**config.mk**
```make
export PLATFORM = asap7
export DESIGN_NAME = mux_rr_arbiter
export DESIGN_NICKNAME = d
export VERILOG_FILES = /design/src/rtl/mux_rr_arbiter.sv
export SDC_FILE = /design/constraint.sdc
export NUM_CORES = 1
export LEC_CHECK = 0
export ABC_AREA = 1
export BUFFER_PORTS_ARGS = -buffer_cell BUFx3_ASAP7_75t_R
export CAP_MARGIN = 25
export CORE_MARGIN = 1
export CORE_UTILIZATION = 25
export CORNER = TC
export DETAILED_ROUTE_END_ITERATION = 6
export PLACE_DENSITY_LB_ADDON = 0.25
export RECOVER_POWER = 50
export SKIP_CTS_REPAIR_TIMING = 1
export SLEW_MARGIN = 5
export SYNTH_ARGS = -nofsm -noshare
export SYNTH_HDL_FRONTEND = slang
export SYNTH_SLANG_ARGS = --single-unit
export TNS_END_PERCENT = 10
```
**constraint.sdc**
```tcl
# times in ps, capacitances in fF
create_clock -name clk -period 450 [get_ports clk]
set_input_delay 45 -clock clk [delete_from_list [all_inputs] [get_ports clk]]
set_output_delay 45 -clock clk [all_outputs]
set_load 2 [all_outputs]
```
**src/rtl/mux_rr_arbiter.sv**
```systemverilog
// Round-robin select controller for a WIDTH-bit N:1 packet mux.
// A grant is held for a whole packet, or until MAX_BEATS beats have been sent.
module mux_rr_arbiter #(
  parameter int N         = 4,
  parameter int WIDTH     = 8,
  parameter int MAX_BEATS = 16,
  localparam int SELW     = (N > 1) ? $clog2(N) : 1,
  localparam int CNTW     = $clog2(MAX_BEATS + 1)
) (
  input  logic               clk,
  input  logic               rst,
  input  logic [N-1:0]       in_valid,
  input  logic [N*WIDTH-1:0] in_data,
  input  logic [N-1:0]       in_last,
  output logic [N-1:0]       in_ready,
  output logic               out_valid,
  output logic [WIDTH-1:0]   out_data,
  output logic               out_last,
  input  logic               out_ready,
  output logic [N-1:0]       gnt,
  output logic [SELW-1:0]    sel,
  output logic               busy,
  output logic               trunc
);

  typedef enum logic [0:0] {
    IDLE = 1'b0,
    BUSY = 1'b1
  } state_e;

  state_e            state_q, state_d;
  logic [N-1:0]      gnt_q, gnt_d;
  logic [SELW-1:0]   sel_q, sel_d;
  logic [SELW-1:0]   ptr_q, ptr_d;
  logic [CNTW-1:0]   cnt_q, cnt_d;
  logic              busy_q, busy_d;
  logic              trunc_q, trunc_d;

  logic [SELW-1:0]   pick_s;
  logic              at_limit_s;
  logic              beat_s;
  logic [WIDTH-1:0]  lane_s [N];

  // Lowest offset above 'last' wins; 'last' itself is scanned last.
  function automatic logic [SELW-1:0] rr_pick(input logic [N-1:0]    req,
                                              input logic [SELW-1:0] last);
    logic [SELW-1:0] pick;
    int              idx;
    pick = last;
    for (int k = N; k >= 1; k--) begin
      idx = (int'(last) + k) % N;
      if (req[idx[SELW-1:0]]) begin
        pick = idx[SELW-1:0];
      end else begin
        pick = pick;
      end
    end
    return pick;
  endfunction

  // Round-robin pick, beat detection and beat-limit flag.
  always_comb begin
    pick_s     = rr_pick(in_valid, ptr_q);
    at_limit_s = (cnt_q == CNTW'(MAX_BEATS - 1));
    beat_s     = out_valid & out_ready;
  end

  // Split the flat data bus into per-requester lanes.
  always_comb begin
    for (int i = 0; i < N; i++) begin
      lane_s[i] = in_data[i*WIDTH +: WIDTH];
    end
  end

  // Combinational datapath: steer the granted requester to the output.
  always_comb begin
    out_valid = 1'b0;
    out_data  = '0;
    out_last  = 1'b0;
    in_ready  = '0;
    if (state_q == BUSY) begin
      out_valid       = in_valid[sel_q];
      out_data        = lane_s[sel_q];
      out_last        = in_last[sel_q] | at_limit_s;
      in_ready[sel_q] = out_ready;
    end else begin
      out_valid = 1'b0;
      out_data  = '0;
      out_last  = 1'b0;
      in_ready  = '0;
    end
  end

  // Grant sequencing: arbitrate in IDLE, count beats and release in BUSY.
  always_comb begin
    state_d = state_q;
    gnt_d   = gnt_q;
    sel_d   = sel_q;
    ptr_d   = ptr_q;
    cnt_d   = cnt_q;
    trunc_d = 1'b0;
    case (state_q)
      IDLE: begin
        if (|in_valid) begin
          state_d = BUSY;
          sel_d   = pick_s;
          gnt_d   = {{(N-1){1'b0}}, 1'b1} << pick_s;
          cnt_d   = '0;
        end else begin
          gnt_d   = '0;
        end
      end
      BUSY: begin
        if (beat_s && out_last) begin
          // sel is kept so the mux stays parked on the last owner.
          state_d = IDLE;
          gnt_d   = '0;
          ptr_d   = sel_q;
          trunc_d = ~in_last[sel_q];
        end else if (beat_s) begin
          cnt_d   = cnt_q + CNTW'(1);
        end else begin
          cnt_d   = cnt_q;
        end
      end
      default: begin
        state_d = IDLE;
        gnt_d   = '0;
      end
    endcase
    busy_d = (state_d == BUSY);
  end

  // State and registered outputs, synchronous reset.
  always_ff @(posedge clk) begin
    if (rst) begin
      state_q <= IDLE;
      gnt_q   <= '0;
      sel_q   <= '0;
      ptr_q   <= SELW'(N - 1);
      cnt_q   <= '0;
      busy_q  <= 1'b0;
      trunc_q <= 1'b0;
    end else begin
      state_q <= state_d;
      gnt_q   <= gnt_d;
      sel_q   <= sel_d;
      ptr_q   <= ptr_d;
      cnt_q   <= cnt_d;
      busy_q  <= busy_d;
      trunc_q <= trunc_d;
    end
  end

  assign gnt   = gnt_q;
  assign sel   = sel_q;
  assign busy  = busy_q;
  assign trunc = trunc_q;

endmodule

```
==> impl_metrics.env, run 1 <==
export IMPL_postRouteAntennaNets=0
export IMPL_start_util_pct=25.7
export IMPL_ys_types=27
export IMPL_cap_violations=0
export IMPL_cp_end_kind="primary output"
export IMPL_wire_per_inst_um=1.64
export IMPL_max_freq_ghz=2.78
export IMPL_synth_area_leaders="DFFHQNx1 21%, NAND2x1 11%, AO22x1 10%, OA21x2 9.4%, NOR2x1 7.6%"
export IMPL_ys_async_sr_fraction_pct=0
export IMPL_core_sq_um=80.4
export IMPL_htreeDepth=1
export IMPL_whs_path_depth=2
export IMPL_overflow=0
export IMPL_cts_sinks=15
export IMPL_cts_buffers=3
export IMPL_grt_pass1_vias=1661
export IMPL_status="completed"
export IMPL_syn_area_sq_um=20.7
export IMPL_r2r_end="busy$_SDFF_PP0_"
export IMPL_syn_to_final_growth_pct=33.2
export IMPL_synth_most_common_cell="NAND2x1"
export IMPL_critical_path_max_fanout=11
export IMPL_nets=287
export IMPL_min_period_ps=360
export IMPL_cp_start_kind="flip-flop"
export IMPL_fillers=418
export IMPL_antennaDiodeCount=0
export IMPL_clkLatencyLatePin_ps=43
export IMPL_finalHoldViolations=0
export IMPL_irDropWorstVdd_v=0.00104
export IMPL_setup_tns_ps=0
export IMPL_worstPathArrival_ps=315
export IMPL_rrSetupSlack_ps=117
export IMPL_io_buffers=64
export IMPL_grt_usage_pct=5.03
export IMPL_pin_count=65
export IMPL_dp_hpwl_um=411
export IMPL_drive_gt1_share_pct=42.4
export IMPL_min_delay_start="rst"
export IMPL_slew_viol_final=0
export IMPL_postSynthCellCount=182
export IMPL_worst_slew_pin_slew_ps=107
export IMPL_worstHoldEndpoint="gnt[0]$_SDFFE_PP0P_"
export IMPL_finalWirelength_um=506
export IMPL_ys_seq_elements=15
export IMPL_die_w_um=11.1
export IMPL_vias=1687
export IMPL_finalSetupViolCount=0
export IMPL_die_area_sq_um=123
export IMPL_min_path_type="primary input to flip-flop"
export IMPL_synth_fp_nets=225
export IMPL_dpl_cell_count=305
export IMPL_yosys_top_cells_count="26 x NAND2x1, 24 x INVx1, 19 x OA21x2"
export IMPL_synth_top_cell_area_share_pct=21.1
export IMPL_rsz0062_at_grt="no"
export IMPL_clk_pin_slew_worst_paths_ps=27
export IMPL_drt_iter0_markers=33
export IMPL_r2r_start="sel[1]$_SDFFE_PP0P_"
export IMPL_critPathKind="flip-flop to primary output"
export IMPL_ys_flop_type="DFFHQNx1"
export IMPL_worstPathRequired_ps=405
export IMPL_grt_max_degree=15
export IMPL_yosys_area_top_type="DFFHQNx1"
export IMPL_post_route_period_util_pct=80.0
export IMPL_synth_warnings=1
export IMPL_root_buffer="BUFx2"
export IMPL_clockBufferDepth=2
export IMPL_reg2regPathDepth=8
export IMPL_yosysSeqAreaShare_pct=21.1
export IMPL_avgViaCountPerCell=5.46
export IMPL_maxSlewHeadroom_pct=66.7
export IMPL_grt_pass1_wl_um=801
export IMPL_die_y_um=11.1
export IMPL_p_per_area_nw_per_um2=4780
export IMPL_drc=0
export IMPL_skew_ps=2.62
export IMPL_rows=33
export IMPL_syn_avg_cell_area_sq_um=0.114
export IMPL_cts_tree="built"
export IMPL_gp_congestion=0.508
export IMPL_layout_cells_non_filler=309
export IMPL_drtPass1Iterations=4
export IMPL_p_leak_nw=24.0
## final cells by class
cell class	count	area, sq um	share of cell area (%)
clock buffer	4	0.292	1.06
inverter	28	1.30	4.71
multi-input combinational	131	14.1	51.2
sequential	15	4.37	15.9
tap	66	1.92	6.98
timing repair buffer	65	5.57	20.2
## cell usage in the layout, fill, tap and decap left out, types with 8 or more instances in the layout
master,instances
BUFx3,57
INVx1,26
NAND2x1,26
NOR2x1,20
OA21x2,19
AO22x1,16
DFFHQNx1,15
AOI21x1,12
BUFx2,12
AND2x2,8
OAI21x1,8
## critical path, stage by stage, from the launching register on
cell and delay (ps):
DFFHQNx1 73, INVx1 35, NOR2x1 45, NAND2x1 37
NAND3x2 16, NOR2x1 25, NOR2x1 16, BUFx3 23
## power breakdown
part | total [mW] | switching (mW) | internal (mW)
logic | 0.0644 | 0.0344 | 0.0299
clock network | 0.0216 | 0.0126 | 0.00905
registers | 0.0456 | 0.00276 | 0.0428
## cells by family (layout without fill, tap and decap cells)
| logic type | after synthesis | count (layout) | synth area share [%] |
|---|---|---|---|
| xor+xnor | 3 | 3 | 2.33 |
| flops | 15 | 15 | 21.1 |
| simple gates | 65 | 65 | 30.8 |
| buf+inv | 36 | 97 | 10.1 |
| compound gates | 63 | 63 | 35.6 |
## worst max path at each step
stage | from | to | slack [ps]
global placement | busy$_SDFF_PP0_ | cnt_q[0]$_SDFFE_PP0P_ | 140
CTS | sel[0]$_SDFFE_PP0P_ | out_last | 105
floorplan | sel[0]$_SDFFE_PP0P_ | busy$_SDFF_PP0_ | 170
global route | sel[1]$_SDFFE_PP0P_ | out_last | 68
finish | sel[1]$_SDFFE_PP0P_ | out_last | 90
detailed placement | sel[0]$_SDFFE_PP0P_ | cnt_q[0]$_SDFFE_PP0P_ | 142
## flip-flops by register name, summed over array words and instances (netlist names)
register,cells
busy,1
cnt_q,5
gnt,4
ptr_q,2
sel,2
trunc,1
## metal layers
layer,global-route usage (%),vias up,wire length [um]
M4,1.84,20,55
M7,0,-,0
M2,13.2,857,239
M1,-,724,-
M6,0,0,0
M5,1.33,0,13
M3,8.30,86,198
## through the flow
step	total power [mW]	hold slack [ps]	util (%)	worst slack (ps)	instance area, sq um
finish	0.132	22.0	34.3	90.1	27.6
global route	0.137	21.4	34.3	67.9	27.6
CTS	0.135	22.2	34.7	105	27.8
detailed placement	0.114	53.9	34.3	142	27.6
global placement	0.114	54.3	34.3	140	27.6
floorplan	0.0949	52.1	-	170	20.7
(Power assumes the default switching activity.)
==> run 2: changes to the inputs <==
clock period = 300 ps   (was 450 ps; I/O delays follow)
==> impl_metrics.env, run 2 (same netlist as run 1, synthesis figures left out) <==
export IMPL_drtPass1Iterations=3
export IMPL_die_area_sq_um=123
export IMPL_fillers=430
export IMPL_r2r_start="sel[0]$_SDFFE_PP0P_"
export IMPL_die_y_um=11.1
export IMPL_grt_max_degree=12
export IMPL_final_common_cell="BUFx3"
export IMPL_crit_end="out_last"
export IMPL_cap_violations=0
export IMPL_top_register="cnt_q"
export IMPL_antennaDiodeCount=0
export IMPL_skew_ps=2.92
export IMPL_cts_buffers=3
export IMPL_grt_pass1_wl_um=811
export IMPL_wire_per_inst_um=1.59
export IMPL_layout_cells_non_filler=318
export IMPL_drc=0
export IMPL_nets=296
export IMPL_multiInputGateArea_sq_um=14.3
export IMPL_grt_usage_pct=5.04
export IMPL_rrSetupSlack_ps=13
export IMPL_reg2regPathDepth=9
export IMPL_dp_hpwl_um=426
export IMPL_htreeDepth=1
export IMPL_max_freq_ghz=3.47
export IMPL_p_leak_nw=26.1
export IMPL_die_w_um=11.1
export IMPL_slew_viol_final=0
export IMPL_dpl_instance_area_sq_um=28.2
export IMPL_cp_top_family="simple AND/OR/NAND/NOR gates"
export IMPL_finalSetupViolCount=0
export IMPL_clk_pin_slew_worst_paths_ps=27
export IMPL_clkLatencyLatePin_ps=43
export IMPL_root_buffer="BUFx2"
export IMPL_rsz0062_at_grt="yes"
export IMPL_crit_buf_inv=2
export IMPL_syn_to_final_growth_pct=38.5
export IMPL_p_total_uw=204
export IMPL_cts_sinks=15
export IMPL_pin_count=65
export IMPL_start_util_pct=25.7
export IMPL_vias=1757
export IMPL_m2Wirelength_um=224
export IMPL_worstPathRequired_ps=270
export IMPL_routed_top_layer="M5"
export IMPL_core_sq_um=80.4
export IMPL_crit_start="sel[0]$_SDFFE_PP0P_"
export IMPL_finalWirelength_um=506
export IMPL_io_buffers=64
export IMPL_clockBufferDepth=2
export IMPL_cts_tree="built"
export IMPL_path_depth=7
export IMPL_layout_common_cells="69 x BUFx3, 26 x NAND2x1, 23 x INVx1"
export IMPL_critPathKind="flip-flop to primary output"
export IMPL_p_per_area_nw_per_um2=7120
export IMPL_r2r_end="cnt_q[4]$_SDFFE_PP0P_"
export IMPL_maxSlewHeadroom_pct=79.8
export IMPL_grt_pass1_vias=1756
export IMPL_wl_m4_um=56
export IMPL_final_core_util_pct=35.7
export IMPL_whs_path_depth=2
export IMPL_critical_path_max_fanout=4
export IMPL_stdcell_area_sq_um=28.7
export IMPL_max_stage_delay_ps=77
export IMPL_finalHoldViolations=0
export IMPL_min_period_ps=288
export IMPL_drive_gt1_share_pct=47.2
export IMPL_worst_slew_pin_slew_ps=64.5
export IMPL_cp_end_kind="primary output"
export IMPL_largest_reg_flops=5
export IMPL_cp_cell_sequence="BUFx3 > NOR2x2 > NAND2x1 > NAND3x2 > NOR2x2 > NOR2x1 > BUFx3"
export IMPL_cp_slowest_cell="DFFHQNx2"
export IMPL_post_route_period_util_pct=96.1
export IMPL_cp_start_kind="flip-flop"
export IMPL_irDropWorstVdd_v=0.00161
export IMPL_dr_wl_m3_um=211
export IMPL_worstPathArrival_ps=258
export IMPL_min_path_type="primary input to flip-flop"
export IMPL_gp_congestion=0.506
export IMPL_status="completed"
export IMPL_regArea_sq_um=4.40
export IMPL_dpl_cell_count=312
export IMPL_postRouteAntennaNets=0
export IMPL_rows=33
export IMPL_overflow=0
export IMPL_drt_iter0_markers=15
export IMPL_avgViaCountPerCell=5.53
## run 2: cell type report
class                           instances  area share (%)
Inverter                               28            4.78
Sequential cell                        15            15.4
Tap cell                               66            6.71
Clock buffer                            4            1.02
Timing Repair Buffer                   74            22.3
Multi-Input combinational cell        131            49.8
## run 2: through the flow
stage               setup TNS (ps)  hold WS (ps)  worst slack, ps
finish                           0          7.19             11.7
global route                 -1.47          7.29            -1.47
CTS                              0          7.25             1.37
detailed placement               0          55.1             20.5
global placement                 0          56.4             22.1
floorplan                        0          48.1             20.5
## run 2: worst min-delay path by stage
stage,from,end,slack (ps)
floorplan,rst,ptr_q[0]$_SDFFE_PP1P_,48
global placement,cnt_q[4]$_SDFFE_PP0P_,cnt_q[4]$_SDFFE_PP0P_,56
detailed placement,cnt_q[4]$_SDFFE_PP0P_,cnt_q[4]$_SDFFE_PP0P_,55
CTS,rst,gnt[3]$_SDFFE_PP0P_,7
global route,rst,gnt[3]$_SDFFE_PP0P_,7
finish,rst,gnt[0]$_SDFFE_PP0P_,7
## run 2: per-layer routing
layer / vias to the layer above / track usage (%)
M4: 17 / 1.64
M1: 742 / -
M7: - / 0
M6: 0 / 0
M3: 98 / 9.18
M5: 0 / 1.40
M2: 900 / 12.3
## run 2: power by group
part | internal [mW] | switching (mW) | total [mW]
Clock | 0.0136 | 0.0186 | 0.0321
Sequential | 0.0645 | 0.00358 | 0.0681
Combinational | 0.0498 | 0.0542 | 0.104
Total | 0.128 | 0.0763 | 0.204
==> run 3: changes to the inputs <==
CELL_PAD_IN_SITES_DETAIL_PLACEMENT = 1   (was unset)
CELL_PAD_IN_SITES_GLOBAL_PLACEMENT = 1   (was unset)
==> impl_metrics.env, run 3 (same netlist as run 1, synthesis figures left out) <==
export IMPL_status="completed"
export IMPL_globalRoutem4Util_pct=1.84
export IMPL_avgViaCountPerCell=5.47
export IMPL_root_buffer="BUFx2"
export IMPL_die_area_sq_um=123
export IMPL_drive_gt1_share_pct=49.2
export IMPL_m2Wirelength_um=256
export IMPL_critical_path_max_fanout=5
export IMPL_grt_usage_pct=5.49
export IMPL_p_per_area_nw_per_um2=7260
export IMPL_whs_path_depth=2
export IMPL_nets=304
export IMPL_drt_iter0_markers=14
export IMPL_post_route_period_util_pct=97.9
export IMPL_pin_count=65
export IMPL_start_util_pct=25.7
export IMPL_min_path_type="primary input to flip-flop"
export IMPL_gp_congestion=0.535
export IMPL_critPathKind="flip-flop to primary output"
export IMPL_cp_end_kind="primary output"
export IMPL_min_delay_start="rst"
export IMPL_slew_viol_final=0
export IMPL_reg2regPathDepth=9
export IMPL_worstPathArrival_ps=264
export IMPL_syn_to_final_growth_pct=42.8
export IMPL_rsz0062_at_grt="yes"
export IMPL_grt_max_degree=12
export IMPL_whs_ps=6.15
export IMPL_worst_slew_pin_slew_ps=69.7
export IMPL_intPower_uw=134
export IMPL_dr_wl_m3_um=230
export IMPL_die_w_um=11.1
export IMPL_fillers=544
export IMPL_drc=0
export IMPL_rows=33
export IMPL_r2r_start="sel[0]$_SDFFE_PP0P_"
export IMPL_grt_pass1_vias=1806
export IMPL_cts_sinks=15
export IMPL_skew_ps=3.91
export IMPL_largest_reg_flops=5
export IMPL_grt_pass1_wl_um=881
export IMPL_rrSetupSlack_ps=12
export IMPL_irDropWorstVdd_v=0.00169
export IMPL_layout_common_cells="75 x BUFx3, 26 x NAND2x1, 23 x INVx1"
export IMPL_worstHoldEndpoint="cnt_q[2]$_SDFFE_PP0P_"
export IMPL_cap_violations=0
export IMPL_p_switching_uw=80.1
export IMPL_wl_m4_um=53
export IMPL_top_register="cnt_q"
export IMPL_vias=1783
export IMPL_overflow=0
export IMPL_clk_pin_slew_worst_paths_ps=30
export IMPL_core_sq_um=80.4
export IMPL_htreeDepth=1
export IMPL_die_y_um=11.1
export IMPL_setup_tns_ps=0
export IMPL_finalWirelength_um=554
export IMPL_finalHoldViolations=0
export IMPL_min_period_ps=294
export IMPL_grt_busiest_layer="M2"
export IMPL_max_freq_ghz=3.41
export IMPL_clock_power_share_pct=15.6
export IMPL_drtPass1Iterations=2
export IMPL_pre_cts_ws_ps=18.0
export IMPL_swShare_pct=37.4
export IMPL_grtUsagem3_pct=9.71
export IMPL_maxSlewHeadroom_pct=78.2
export IMPL_r2r_end="busy$_SDFF_PP0_"
export IMPL_cp_start_kind="flip-flop"
export IMPL_m2_usage_pct=13.7
export IMPL_cts_tree="built"
export IMPL_comb_power_share_pct=52.2
export IMPL_dp_hpwl_um=465
export IMPL_clockBufferDepth=2
export IMPL_worstPathRequired_ps=270
export IMPL_seqPwrFrac_pct=32.1
export IMPL_fin_ws_ps=6.43
export IMPL_final_common_cell="BUFx3"
export IMPL_postRouteAntennaNets=0
export IMPL_finalSetupViolCount=0
export IMPL_p_leak_nw=27.4
export IMPL_cts_buffers=3
export IMPL_clkLatencyLatePin_ps=44
export IMPL_io_buffers=64
export IMPL_antennaDiodeCount=0
export IMPL_wire_per_inst_um=1.70
==> run 3: changes by cell type in the layout (fill, tap and decap cells not counted) <==
cell    before  now
NOR2x1      18   17
BUFx3       69   75
NOR2x2       3    4
BUFx6f       0    2
==> run 3: stage by stage <==
step | util [%] | cell area, sq um | total power, mW | instances
after global placement | 35.3 | 28.3 | 0.177 | 314
after detailed placement | 35.3 | 28.3 | 0.177 | 314
final | 36.8 | 29.5 | 0.215 | 326
after CTS | 35.6 | 28.6 | 0.208 | 318
after global routing | 36.8 | 29.5 | 0.223 | 326
after floorplan | - | 20.7 | 0.142 | 182
==> run 3: power by group through the flow <==
| stage | Sequential (mW) | Clock, mW | Combinational (mW) |
|---|---|---|---|
| 6_report | 0.0690 | 0.0336 | 0.112 |
| 5_1_grt | 0.0691 | 0.0359 | 0.118 |
| 4_1_cts | 0.0682 | 0.0338 | 0.106 |
| 3_5_place_dp | 0.0708 | 0 | 0.106 |
| 3_3_place_gp | 0.0707 | 0 | 0.106 |
| 2_1_floorplan | 0.0708 | 0 | 0.0715 |
==> run 3: worst max path at each step <==
stage                                  endpoint  slack (ps)  cells after the start                 from
final                                  out_last           6                      7  sel[0]$_SDFFE_PP0P_
after global routing                   out_last          -3                      7  sel[0]$_SDFFE_PP0P_
after CTS                              out_last          -3                      6  sel[0]$_SDFFE_PP0P_
after detailed placement  cnt_q[0]$_SDFFE_PP0P_          18                      8  sel[1]$_SDFFE_PP0P_
after global placement    cnt_q[0]$_SDFFE_PP0P_          20                      8  sel[1]$_SDFFE_PP0P_
after floorplan                 busy$_SDFF_PP0_          20                      9  sel[0]$_SDFFE_PP0P_
==> run 3: worst max-delay path, stage by stage, from the launching register on <==
cell	delay [ps]
DFFHQNx2	86
INVx4	18
NOR2x2	18
AOI22x1	27
NAND3x2	16
NOR2x2	19
NOR2x1	14
BUFx3	21
==> run 3: layer usage <==
metal  up-vias  share of wire (%)
M7           -                  0
M6           0                  0
M5           0                2.3
M4          22                9.6
M3          90                 42
M2         913                 46
M1         758                  -
==> run 3: area by class of cell <==
class | instances | area, sq um | share of cell area, %
Sequential cell | 15 | 4.40 | 14.9
Inverter | 28 | 1.37 | 4.64
Timing Repair Buffer | 82 | 7.22 | 24.4
Multi-Input combinational cell | 131 | 14.3 | 48.5
Tap cell | 66 | 1.92 | 6.52
Clock buffer | 4 | 0.292 | 0.987
